[config.mk]
export PLATFORM = ihp-sg13g2
export DESIGN_NAME = gf2_rref_flat
export DESIGN_NICKNAME = d
export VERILOG_FILES = /design/src/rtl/gf2_rref_pkg.sv /design/src/rtl/gf2_rref_if.sv /design/src/rtl/gf2_rref_pivot_find.sv /design/src/rtl/gf2_rref.sv /design/src/flat_wrapper.sv
export SDC_FILE = /design/constraint.sdc
export NUM_CORES = 1
export LEC_CHECK = 0
export ABC_AREA = 1
export BUFFER_PORTS_ARGS = -buffer_cell sg13g2_buf_2
export CAP_MARGIN = 10
export CELL_PAD_IN_SITES_DETAIL_PLACEMENT = 1
export CELL_PAD_IN_SITES_GLOBAL_PLACEMENT = 1
export CORE_MARGIN = 20
export CORE_UTILIZATION = 43
export CTS_CLUSTER_SIZE = 8
export DETAILED_ROUTE_END_ITERATION = 7
export HOLD_SLACK_MARGIN = 0.03
export PLACE_DENSITY_LB_ADDON = 0.05
export SLEW_MARGIN = 40
export SYNTH_ARGS = -nofsm -noshare
export SYNTH_HDL_FRONTEND = slang
export SYNTH_HIERARCHICAL = 1
export SYNTH_SLANG_ARGS = --single-unit
[constraint.sdc]
create_clock -name clk -period 2.35 [get_ports clk]
set_input_delay 0.1175 -clock clk [delete_from_list [all_inputs] [get_ports clk]]
set_output_delay 0.1175 -clock clk [all_outputs]
set_load 0.05 [all_outputs]
[src/rtl/gf2_rref_pkg.sv]
// -----------------------------------------------------------------------------
// gf2_pkg -- shared types and width helpers for the GF(2) Gauss-Jordan
// eliminator (gf2_rref) and its pivot finder.
//   state_e : FSM encoding (IDLE, PIVOT, ELIM), also exported on state_o.
//   rank_w  : width able to hold 0..rows (rank and the pivot-row pointer).
//   row_w   : width of a row index 0..rows-1.
//   col_w   : width of a column index 0..cols-1.
// -----------------------------------------------------------------------------
package gf2_pkg;

  typedef enum logic [1:0] {
    IDLE  = 2'd0,
    PIVOT = 2'd1,
    ELIM  = 2'd2
  } state_e;

  function automatic int rank_w(input int rows);
    return $clog2(rows + 1);
  endfunction

  function automatic int row_w(input int rows);
    return (rows > 1) ? $clog2(rows) : 1;
  endfunction

  function automatic int col_w(input int cols);
    return (cols > 1) ? $clog2(cols) : 1;
  endfunction

endpackage

[src/rtl/gf2_rref_if.sv]
// -----------------------------------------------------------------------------
// gf2_rref_if -- request/result bundle of the GF(2) eliminator.
//   start/matrix        : request; matrix is sampled on the edge that accepts
//                         start (start is only accepted while busy=0).
//   busy/done           : busy spans the run; done is a one-cycle pulse.
//   rref_valid/RREF     : result rows, stable while rref_valid=1.
//   rank/pivot_mask     : pivot count and per-variable pivot flags.
//   inconsistent        : some non-pivot row carries a set RHS bit.
//   cycle_count         : processing cycles of the last run (0 when the
//                         counter is not built).
// Handshake: start is a level request, accepted on any rising edge where the
// eliminator is idle (busy=0); there is no back-pressure on the results,
// which simply hold until the next accepted start.
// Modports: slave = eliminator, master = requester.
// -----------------------------------------------------------------------------
interface gf2_rref_if #(
  parameter int ROWS = 4,
  parameter int COLS = 7
);
  import gf2_pkg::*;

  logic                      start;
  logic [COLS-1:0]           matrix [ROWS];
  logic                      busy;
  logic                      done;
  logic                      rref_valid;
  logic [COLS-1:0]           RREF [ROWS];
  logic [rank_w(ROWS)-1:0]   rank;
  logic [COLS-2:0]           pivot_mask;
  logic                      inconsistent;
  logic [15:0]               cycle_count;

  modport slave (
    input  start, matrix,
    output busy, done, rref_valid, RREF, rank, pivot_mask, inconsistent,
           cycle_count
  );

  modport master (
    output start, matrix,
    input  busy, done, rref_valid, RREF, rank, pivot_mask, inconsistent,
           cycle_count
  );

endinterface

[src/rtl/gf2_rref_pivot_find.sv]
// -----------------------------------------------------------------------------
// gf2_pivot_find -- combinational priority encoder picking the lowest row
// index >= prow_i whose bit in the current column is set.
//   col_bits_i : bit col of every row (bit r = row r).
//   prow_i     : first row still eligible to become a pivot row.
//   found_o    : a candidate exists.
//   row_o      : index of the lowest candidate (0 when found_o=0).
// -----------------------------------------------------------------------------
module gf2_pivot_find
  import gf2_pkg::*;
#(
  parameter int ROWS = 4
) (
  input  logic [ROWS-1:0]         col_bits_i,
  input  logic [rank_w(ROWS)-1:0] prow_i,
  output logic                    found_o,
  output logic [row_w(ROWS)-1:0]  row_o
);

  localparam int RANK_W = rank_w(ROWS);
  localparam int ROW_W  = row_w(ROWS);

  // Scanning downwards lets the lowest eligible row win the final assignment.
  always_comb begin
    found_o = 1'b0;
    row_o   = '0;
    for (int i = ROWS - 1; i >= 0; i--) begin
      if (col_bits_i[i] && (RANK_W'(i) >= prow_i)) begin
        found_o = 1'b1;
        row_o   = ROW_W'(i);
      end
    end
  end

endmodule

[src/rtl/gf2_rref.sv]
// -----------------------------------------------------------------------------
// gf2_rref -- in-place Gauss-Jordan elimination of an augmented ROWS x COLS
// matrix over GF(2). Bits COLS-2..0 of a row are variables, bit COLS-1 is
// the right-hand side.
// Ports:
//   clk     : rising-edge clock.
//   rst     : asynchronous active-high reset; aborts any run.
//   bus     : gf2_rref_if.slave (start/matrix in, results out).
//   state_o : current FSM state, for observation.
// Optional build macro: GF2_RREF_CYCLE_COUNT_EN adds a saturating 16-bit
// processing-cycle counter behind bus.cycle_count; otherwise it reads 0.
// -----------------------------------------------------------------------------
module gf2_rref
  import gf2_pkg::*;
#(
  parameter int ROWS = 4,
  parameter int COLS = 7
) (
  input  logic       clk,
  input  logic       rst,
  gf2_rref_if.slave  bus,
  output state_e     state_o
);

  localparam int RANK_W = rank_w(ROWS);
  localparam int ROW_W  = row_w(ROWS);
  localparam int COL_W  = col_w(COLS);
  localparam int VARS   = COLS - 1;

  localparam logic [COL_W-1:0]  COL_LAST = COL_W'(COLS - 1);
  localparam logic [RANK_W-1:0] ROW_END  = RANK_W'(ROWS);

  state_e              state_q, state_d;
  logic [COLS-1:0]     rows_q [ROWS];
  logic [COLS-1:0]     rows_d [ROWS];
  logic [COL_W-1:0]    col_q, col_d;
  logic [RANK_W-1:0]   prow_q, prow_d;
  logic [RANK_W-1:0]   rank_q, rank_d;
  logic [VARS-1:0]     mask_q, mask_d;
  logic                done_q, done_d;
  logic                valid_q, valid_d;

  logic [ROWS-1:0]     col_bits;
  logic                piv_found;
  logic [ROW_W-1:0]    piv_row;
  logic [ROW_W-1:0]    prow_idx;
  logic                incons;

  // prow never reaches ROWS while in PIVOT/ELIM, so the narrow index is safe.
  assign prow_idx = prow_q[ROW_W-1:0];

  always_comb begin
    for (int r = 0; r < ROWS; r++) begin
      col_bits[r] = rows_q[r][col_q];
    end
  end

  gf2_pivot_find #(.ROWS(ROWS)) u_pivot_find (
    .col_bits_i (col_bits),
    .prow_i     (prow_q),
    .found_o    (piv_found),
    .row_o      (piv_row)
  );

  always_ff @(posedge clk or posedge rst) begin
    if (rst) begin
      state_q <= IDLE;
      for (int r = 0; r < ROWS; r++) begin
        rows_q[r] <= '0;
      end
      col_q   <= '0;
      prow_q  <= '0;
      rank_q  <= '0;
      mask_q  <= '0;
      done_q  <= 1'b0;
      valid_q <= 1'b0;
    end else begin
      state_q <= state_d;
      rows_q  <= rows_d;
      col_q   <= col_d;
      prow_q  <= prow_d;
      rank_q  <= rank_d;
      mask_q  <= mask_d;
      done_q  <= done_d;
      valid_q <= valid_d;
    end
  end

  always_comb begin
    state_d = state_q;
    rows_d  = rows_q;
    col_d   = col_q;
    prow_d  = prow_q;
    rank_d  = rank_q;
    mask_d  = mask_q;
    done_d  = 1'b0;
    valid_d = valid_q;

    unique case (state_q)
      IDLE: begin
        if (bus.start) begin
          rows_d  = bus.matrix;
          col_d   = '0;
          prow_d  = '0;
          rank_d  = '0;
          mask_d  = '0;
          valid_d = 1'b0;
          state_d = PIVOT;
        end
      end

      PIVOT: begin
        if (piv_found) begin
          // Swap is a no-op when the pivot already sits at prow.
          rows_d[prow_idx] = rows_q[piv_row];
          rows_d[piv_row]  = rows_q[prow_idx];
          mask_d           = mask_q | (VARS'(1) << col_q);
          state_d          = ELIM;
        end else begin
          col_d = col_q + 1'b1;
        end
      end

      ELIM: begin
        // Clearing above and below the pivot gives reduced (not just
        // echelon) form in a single pass.
        for (int r = 0; r < ROWS; r++) begin
          if ((ROW_W'(r) != prow_idx) && rows_q[r][col_q]) begin
            rows_d[r] = rows_q[r] ^ rows_q[prow_idx];
          end
        end
        prow_d  = prow_q + 1'b1;
        rank_d  = rank_q + 1'b1;
        col_d   = col_q + 1'b1;
        state_d = PIVOT;
      end

      default: state_d = IDLE;
    endcase

    // Run ends on the same edge that exhausts variables or rows.
    if ((state_q != IDLE) && ((col_d == COL_LAST) || (prow_d == ROW_END))) begin
      state_d = IDLE;
      done_d  = 1'b1;
      valid_d = 1'b1;
    end
  end

  // Rows at or below rank are all-zero in the variable columns; a set RHS
  // there is the contradiction 0 = 1.
  always_comb begin
    incons = 1'b0;
    for (int r = 0; r < ROWS; r++) begin
      if ((RANK_W'(r) >= rank_q) && rows_q[r][COLS-1]) begin
        incons = 1'b1;
      end
    end
  end

  assign bus.busy         = (state_q != IDLE);
  assign bus.done         = done_q;
  assign bus.rref_valid   = valid_q;
  assign bus.RREF         = rows_q;
  assign bus.rank         = rank_q;
  assign bus.pivot_mask   = mask_q;
  assign bus.inconsistent = incons;
  assign state_o          = state_q;

`ifdef GF2_RREF_CYCLE_COUNT_EN
  logic [15:0] cnt_q;
  logic [15:0] cc_q;
  logic [15:0] cnt_inc;

  assign cnt_inc = (cnt_q == 16'hFFFF) ? cnt_q : cnt_q + 16'd1;

  // cnt_q counts the run in progress; cc_q publishes it on the done edge,
  // including the final processing cycle.
  always_ff @(posedge clk or posedge rst) begin
    if (rst) begin
      cnt_q <= '0;
      cc_q  <= '0;
    end else if (state_q == IDLE) begin
      if (bus.start) begin
        cnt_q <= '0;
      end
    end else begin
      cnt_q <= cnt_inc;
      if (done_d) begin
        cc_q <= cnt_inc;
      end
    end
  end

  assign bus.cycle_count = cc_q;
`else
  assign bus.cycle_count = 16'd0;
`endif

endmodule

[src/flat_wrapper.sv]
// flat-port wrapper written by rule: the top's interface ports become plain ports
module gf2_rref_flat import gf2_pkg::*;
#(
  parameter int ROWS = 4,
  parameter int COLS = 7
)
  (clk, rst, state_o, bus_start, bus_matrix, bus_busy, bus_done, bus_rref_valid, bus_RREF, bus_rank, bus_pivot_mask, bus_inconsistent, bus_cycle_count);
  gf2_rref_if #(.ROWS(ROWS), .COLS(COLS)) bus_i ();
  input  logic clk;
  input  logic rst;
  output state_e state_o;
  input wire logic [$bits(bus_i.start)-1:0] bus_start;
  input wire logic [$bits(bus_i.matrix)-1:0] bus_matrix;
  output wire logic [$bits(bus_i.busy)-1:0] bus_busy;
  output wire logic [$bits(bus_i.done)-1:0] bus_done;
  output wire logic [$bits(bus_i.rref_valid)-1:0] bus_rref_valid;
  output wire logic [$bits(bus_i.RREF)-1:0] bus_RREF;
  output wire logic [$bits(bus_i.rank)-1:0] bus_rank;
  output wire logic [$bits(bus_i.pivot_mask)-1:0] bus_pivot_mask;
  output wire logic [$bits(bus_i.inconsistent)-1:0] bus_inconsistent;
  output wire logic [$bits(bus_i.cycle_count)-1:0] bus_cycle_count;
  assign bus_i.start = bus_start;
  assign bus_i.matrix = {>>{bus_matrix}};
  assign bus_busy = bus_i.busy;
  assign bus_done = bus_i.done;
  assign bus_rref_valid = bus_i.rref_valid;
  assign bus_RREF = {>>{bus_i.RREF}};
  assign bus_rank = bus_i.rank;
  assign bus_pivot_mask = bus_i.pivot_mask;
  assign bus_inconsistent = bus_i.inconsistent;
  assign bus_cycle_count = bus_i.cycle_count;
  gf2_rref #(.ROWS(ROWS), .COLS(COLS)) u_core (.clk(clk), .rst(rst), .bus(bus_i), .state_o(state_o));
endmodule
==> flow_metrics.env, run 1 <==
export IMPL_post_route_period_util_pct=92.32
export IMPL_syn2layout_area_growth_pct=10.19
export IMPL_layout_drive_gt1_share_pct=17.59
export IMPL_cpMostUsedCell="nand2_1"
export IMPL_wl_metal2_mm=14.09
export IMPL_die_area_um2=33810
export IMPL_clkLatencyLatePin_ns=0.18
export IMPL_antenna_left=0
export IMPL_ys_types=29
export IMPL_hold_violations=0
export IMPL_arrival_ns=2.24
export IMPL_synthesis_instances=845
export IMPL_grt_pass1_wl_mm=43.00
export IMPL_antenna_cells=0
export IMPL_cts_tree="built"
export IMPL_yosysTopAreaCellShare_pct=25.87
export IMPL_crit_family="simple AND/OR/NAND/NOR gates"
export IMPL_cts_hold_fix_buffers=0
export IMPL_min_period_ns=2.170
export IMPL_final_setup_skew_ns=0.004755
export IMPL_antenna_found_initial=0
export IMPL_dp_hpwl_mm=23.40
export IMPL_worst_path_buf_inv=3
export IMPL_grt_use_metal3_pct=18.51
export IMPL_path_max_fanout=7
export IMPL_die_w_um=183.9
export IMPL_cts_root_buf="buf_8"
export IMPL_drtIter0Drc=353
export IMPL_synth_area_leaders="dfrbpq_1 (26%), nand2_1 (22%), nor2_1 (14%)"
export IMPL_cts_buffer_depth=2
export IMPL_ys_seq_area_share_pct=25.87
export IMPL_grt_total_usage_pct=11.40
export IMPL_cp_slowest_stage_delay_ns=0.25
export IMPL_cp_slowest_cell="dfrbpq_2"
export IMPL_startpoint_type="flop"
export IMPL_cts_sinks=47
export IMPL_h_tree_depth=3
export IMPL_setup_violations=0
export IMPL_yosysTopAreaCell="dfrbpq_1"
export IMPL_syn_cell_area_um2=8901
export IMPL_vias_per_cell=6.121
export IMPL_avgRoutedWirePerCell_um=30.00
export IMPL_num_vias=5882
export IMPL_num_fill_cells=1663
export IMPL_gp_congestion=0.5207
export IMPL_fp_dieH_um=183.9
export IMPL_relSlewSlack_pct=80.05
export IMPL_outcome="finished, final reports clean"
export IMPL_drc=0
export IMPL_rows=37
export IMPL_wl_metal3_mm=13.23
export IMPL_end_kind="flop"
export IMPL_drtPass1Iterations=5
export IMPL_route_metal4_wl_mm=1.472
export IMPL_finalWirelength_mm=28.83
export IMPL_hold_path_class="in2reg"
export IMPL_grt_pass1_vias=5904
export IMPL_syn_avg_cell_area_um2=10.53
export IMPL_max_freq_mhz=460.9
export IMPL_slew_violations=0
export IMPL_cap_violations=0
export IMPL_crit_chain="inv_4 -> nor2_2 -> nand3_1 -> nand2_1 -> nor2b_1 -> nand2_1 -> nand2_2 -> nand2_1 -> nand2_1 -> nor2_2 -> buf_2 -> nor2_2 -> buf_2 -> nand2_1 -> nand3_1 -> nand2_1 -> nand2_1 -> nand2_1 -> nand2_1 -> nor2_1 -> nor2_1"
export IMPL_placeableCoreArea_um2=20070
export IMPL_fin_nets=993
export IMPL_io_pin_count=90
export IMPL_start_util_pct=44.35
export IMPL_grt_use_metal2_pct=27.91
export IMPL_path_class="reg2reg"
export IMPL_ys_seq_elements=47
export IMPL_cts_made_buffers=9
export IMPL_critPathRequiredTime_ns=2.42
export IMPL_grt_max_degree=9
export IMPL_placed_cells=944
export IMPL_instances_no_fill=961
export IMPL_ys_warn_count=5
export IMPL_grt_overflow_total=0
export IMPL_drv_fanout=0
export IMPL_top_usage_layer="Metal2"
export IMPL_tap_cells=0
export IMPL_tightestPinTransition_ns=0.5001
export IMPL_clk_pin_slew_ns=0.03
export IMPL_portBuffers=73
export IMPL_metal4_usage_pct=0.2822
[final timing paths]
path,cells after the start,startpoint,to,slack (ns)
worst max-delay path,21,u_core/col_q[1]$_DFF_PP0_,u_core/bus.RREF[11]$_DFFE_PP0P_,0.18
worst min-delay path,5,bus_matrix[9],u_core/bus.RREF[9]$_DFFE_PP0P_,0.20
worst max register to register,21,u_core/col_q[1]$_DFF_PP0_,u_core/bus.RREF[11]$_DFFE_PP0P_,0.18
worst min register to register,2,u_core/bus.pivot_mask[5]$_DFFE_PP0P_,u_core/bus.pivot_mask[5]$_DFFE_PP0P_,0.28
max in group asynchronous,5,rst,u_core/bus.RREF[10]$_DFFE_PP0P_,1.37
min in group asynchronous,2,rst,u_core/bus.rank[1]$_DFFE_PP0P_,0.29
[metrics by stage]
step	hold slack (ns)	worst slack (ns)	util, %	setup TNS, ns	instance area [µm²]
finish	0.1999	0.1804	48.87	0	9809
global route	0.2045	-0.02275	48.87	-0.02275	9809
CTS	0.1851	0.09480	48.41	0	9718
detailed placement	0.2788	0.03219	47.31	0	9497
global placement	0.2743	0.1980	47.31	0	9497
floorplan	0.2928	0.5027	-	0	9010
[cell usage after synthesis (all sizes together)]
master / number
buf: 55
xnor2: 2
dfrbpq: 47
and2: 3
tielo: 1
nor2b: 13
nand2: 301
nand3: 81
a221oi: 1
nor3: 17
a22oi: 6
a21oi: 58
nand2b: 3
nor2: 181
nand3b: 4
inv: 63
o21ai: 7
and3: 1
nand4: 1
[tightest hold or removal path, cell delays in order]
cell and delay, ns:
buf_2 0.06, nand2_1 0.04, nand2_1 0.05, nor2_1 0.06
nor2_1 0.03
[timing repair]
action | in CTS | in global routing
setup buffers | 0 | 7
pin swaps | 0 | 5
endpoints found under the setup margin | 6 | 28
gates resized for setup | 1 | 5
[cell usage in the layout (no fill, tap or decap), drive strengths merged]
cell type and count:
nand3 81, a21oi 58, nor2 181, a22oi 6, nand4 1, nor2b 13, nor3 17, xnor2 2
nand2b 3, and3 1, dfrbpq 47, a221oi 1, and2 3, buf 155, nand2 301, o21ai 7
inv 64, tielo 16, nand3b 4
[registers in the layout, indices dropped and copies added, names as in the netlist]
signal and cells:
u_core/prow_q 3, u_core/col_q 3, u_core/bus.rank 3, u_core/bus.RREF 28, u_core/bus.done 1, u_core/state_o 2, u_core/bus.rref_valid 1, u_core/bus.pivot_mask 6
[routing by layer]
layer / share of wire [%] / up-vias
Metal1: - / 2886
Metal2: 49 / 2795
Metal3: 46 / 199
Metal4: 5.1 / 2
Metal5: 0.10 / -
[final cells by class]
cell class | instances | area, µm² | share of cell area [%]
Inverter | 63 | 384.7 | 3.922
Clock inverter | 1 | 5.443 | 0.05549
Sequential cell | 47 | 2306 | 23.51
Tie cell | 16 | 116.1 | 1.184
Multi-Input combinational cell | 679 | 5536 | 56.44
Timing Repair Buffer | 146 | 1248 | 12.73
Clock buffer | 9 | 212.3 | 2.164
[logic make-up after synthesis]
logic type / Yosys count / share of synthesized area [%]
buffers and inverters: 118 / 12.01
AO/OA/AOI/OAI: 72 / 7.580
AND/OR/NAND/NOR: 605 / 54.14
other: 1 / 0.08153
flip-flops: 47 / 25.87
XOR/XNOR: 2 / 0.3261
Power of run 1 is not shown: default switching activity piles up to over one toggle a cycle in this logic, so the estimate is an artifact.
==> run 2, diff against run 1 <==
ABC_AREA = unset   (was 1)
CELL_PAD_IN_SITES_DETAIL_PLACEMENT = unset   (was 1)
CELL_PAD_IN_SITES_GLOBAL_PLACEMENT = unset   (was 1)
CORE_UTILIZATION = 30   (was 43)
==> run 2 against run 1 <==
  * Via count fell by 4.9%
  * Highest routed layer is now Metal4
  * Count of clock-buffer cells in the layout is the same
  * Final cell count is 15% lower
  * Worst setup slack lost 0.025 ns
  * First-iteration DRC count shrank 4.2%
  * Sequential share of layout area shrank 0.15 points
  * Worst hold slack got worse by 0.022 ns
  * Non-clock buffer count is 50 higher
  * Critical path depth is 5 lower
  * Sequential cell count is the same
  * Wire length up 3.2%
  * Clock skew grew 0.0028 ns
==> flow_metrics.env, run 2 <==
export IMPL_outcome="finished, final reports clean"
export IMPL_ys_seq_elements=47
export IMPL_cts_tree="built"
export IMPL_path_max_fanout=7
export IMPL_synthSimpleGateAreaFrac_pct=18.57
export IMPL_synth_area_leaders="dfrbpq_1 (26%), o21ai_1 (10%), mux2_1 (8.5%)"
export IMPL_synth_comb_area_leader="compound AO/OA/AOI/OAI gates"
export IMPL_layout_drive_gt1_share_pct=15.21
export IMPL_grt_pass1_vias=5554
export IMPL_fp_dieH_um=213.0
export IMPL_placeableCoreArea_um2=29390
export IMPL_largest_register_ffs=28
export IMPL_drtPass1Iterations=5
export IMPL_metal4_usage_pct=0
export IMPL_grt_total_usage_pct=8.648
export IMPL_vias_per_cell=6.861
export IMPL_final_common_cell="buf_1"
export IMPL_ys_warn_count=5
export IMPL_post_route_period_util_pct=93.39
export IMPL_fin_nets=847
export IMPL_ys_seq_area_share_pct=25.64
export IMPL_critPathRequiredTime_ns=2.41
export IMPL_synth_compound_area_share_pct=28.77
export IMPL_startpoint_type="flop"
export IMPL_final_area_um2=9863
export IMPL_synthesis_instances=698
export IMPL_drv_fanout=0
export IMPL_antenna_left=0
export IMPL_final_setup_skew_ns=0.007592
export IMPL_cts_hold_fix_buffers=0
export IMPL_gp_congestion=0.5235
export IMPL_muxShareOfSynthArea_pct=11.03
export IMPL_antenna_found_initial=0
export IMPL_min_period_ns=2.195
export IMPL_fin_tns_setup_ns=0
export IMPL_arrival_ns=2.25
export IMPL_finalWirelength_mm=29.75
export IMPL_die_w_um=213.0
export IMPL_dp_hpwl_mm=23.96
export IMPL_yosysTopAreaCell="dfrbpq_1"
export IMPL_syn_cell_area_um2=8983
export IMPL_synth_flop_cell="dfrbpq_1"
export IMPL_yosysTopAreaCellShare_pct=25.64
export IMPL_hold_violations=0
export IMPL_tightestPinTransition_ns=0.5775
export IMPL_h_tree_depth=3
export IMPL_grt_use_metal3_pct=14.67
export IMPL_path_class="reg2reg"
export IMPL_num_fill_cells=2028
export IMPL_grt_use_metal2_pct=20.55
export IMPL_start_util_pct=30.56
export IMPL_io_pin_count=90
export IMPL_die_area_um2=45390
export IMPL_antenna_cells=0
export IMPL_relSlewSlack_pct=76.97
export IMPL_syn_avg_cell_area_um2=12.87
export IMPL_clkLatencyLatePin_ns=0.19
export IMPL_grt_max_degree=9
export IMPL_rows=45
export IMPL_top_usage_layer="Metal2"
export IMPL_cts_sinks=47
export IMPL_final_cell_mix="buf_1 (105), o21ai_1 (102), nor2_1 (98), buf_2 (84), a21oi_1 (73)"
export IMPL_cap_violations=0
export IMPL_tap_cells=0
export IMPL_rsz0062_at_grt="no"
export IMPL_grt_overflow_total=0
export IMPL_syn2layout_area_growth_pct=9.796
export IMPL_slew_violations=0
export IMPL_ys_types=34
export IMPL_max_freq_mhz=455.7
export IMPL_cts_buffer_depth=2
export IMPL_synth_xor_area_share_pct=2.263
export IMPL_drc=0
export IMPL_place_area_um2=9491
export IMPL_clk_pin_slew_ns=0.04
export IMPL_synth_commonest_cells="o21ai_1 (102), nor2_1 (100), a21oi_1 (73)"
export IMPL_setup_violations=0
export IMPL_num_vias=5592
export IMPL_hold_path_class="in2reg"
export IMPL_setup_ws_ns=0.1554
export IMPL_drtIter0Drc=338
export IMPL_dp_worst_setup_slack_ns=0.03186
export IMPL_cts_made_buffers=9
export IMPL_cts_root_buf="buf_8"
export IMPL_portBuffers=73
export IMPL_grt_pass1_wl_mm=43.15
export IMPL_avgRoutedWirePerCell_um=36.50
export IMPL_yosysMostFrequentCell="o21ai_1"
export IMPL_end_kind="flop"
## run 2: cell count changes in the layout (fill, tap and decap cells not counted), moves of 18 or more
cell / before / now
a221oi_1: 1 / 19
nand2_2: 30 / 3
inv_1: 47 / 19
o21ai_1: 7 / 102
nand2_1: 271 / 31
nand3_1: 81 / 14
mux2_1: 0 / 42
a22oi_1: 6 / 54
buf_1: 59 / 105
nor2_1: 166 / 98
## run 2: layout make-up
cell class	count	area (µm²)	share of cell area [%]
Clock inverter	1	5.443	0.05519
Sequential cell	47	2304	23.36
Clock buffer	9	212.3	2.152
Tie cell	16	116.1	1.177
Multi-Input combinational cell	526	5469	55.45
Inverter	20	112.5	1.141
Timing Repair Buffer	196	1644	16.67
## run 2: through the flow
stage / utilization (%) / instances / hold WS [ns]
2_1_floorplan: - / 713 / 0.2677
4_1_cts: 33.05 / 805 / 0.1680
3_5_place_dp: 32.29 / 795 / 0.2762
3_3_place_gp: 32.29 / 795 / 0.2742
6_report: 33.56 / 815 / 0.1783
5_1_grt: 33.56 / 815 / 0.1705
## run 2: layer usage
metal / vias up / routed length (µm)
Metal1: 2691 / -
Metal2: 2719 / 14820
Metal3: 182 / 13990
Metal4: 0 / 931
Metal5: - / 0
## run 2: worst paths after layout
check / from / end / slack [ns] / cells after the start
worst max-delay path: u_core/col_q[0]$_DFF_PP0_ / u_core/bus.RREF[21]$_DFFE_PP0P_ / 0.16 / 16
worst min-delay path: bus_matrix[0] / u_core/bus.RREF[0]$_DFFE_PP0P_ / 0.18 / 3
worst max register to register: u_core/col_q[0]$_DFF_PP0_ / u_core/bus.RREF[21]$_DFFE_PP0P_ / 0.16 / 16
worst min register to register: u_core/bus.pivot_mask[1]$_DFFE_PP0P_ / u_core/bus.pivot_mask[1]$_DFFE_PP0P_ / 0.28 / 2
max in group asynchronous: rst / u_core/bus.pivot_mask[2]$_DFFE_PP0P_ / 1.51 / 4
min in group asynchronous: rst / u_core/bus.RREF[23]$_DFFE_PP0P_ / 0.30 / 2
## run 2: cells by family after synthesis
| family | Yosys count |
|---|---|
| AOI/OAI and AO/OA | 258 |
| xor gates and xnor gates | 14 |
| buffers and inverters | 124 |
| DFF | 47 |
| muxes | 48 |
| other | 1 |
| and+or+nand+nor | 206 |
## run 2: timing repair
action                                  CTS  global route
gates resized for setup                   1            18
setup buffers                             0            10
endpoints found under the setup margin    1            29
pin swaps                                 0            11
## run 2: worst max-delay path: stages, from the launching register on
cell and delay [ns]:
dfrbpq_1 0.25, nor2b_2 0.16, buf_2 0.12, nand3_1 0.10, nand3_1 0.11, buf_1 0.09
a22oi_1 0.07, a221oi_1 0.21, buf_4 0.17, buf_1 0.08, buf_1 0.08, mux4_1 0.15
and2_1 0.08, a21oi_1 0.06, a21oi_1 0.10, a221oi_1 0.16, o21ai_1 0.09
Power of run 2 is left out for the same reason.
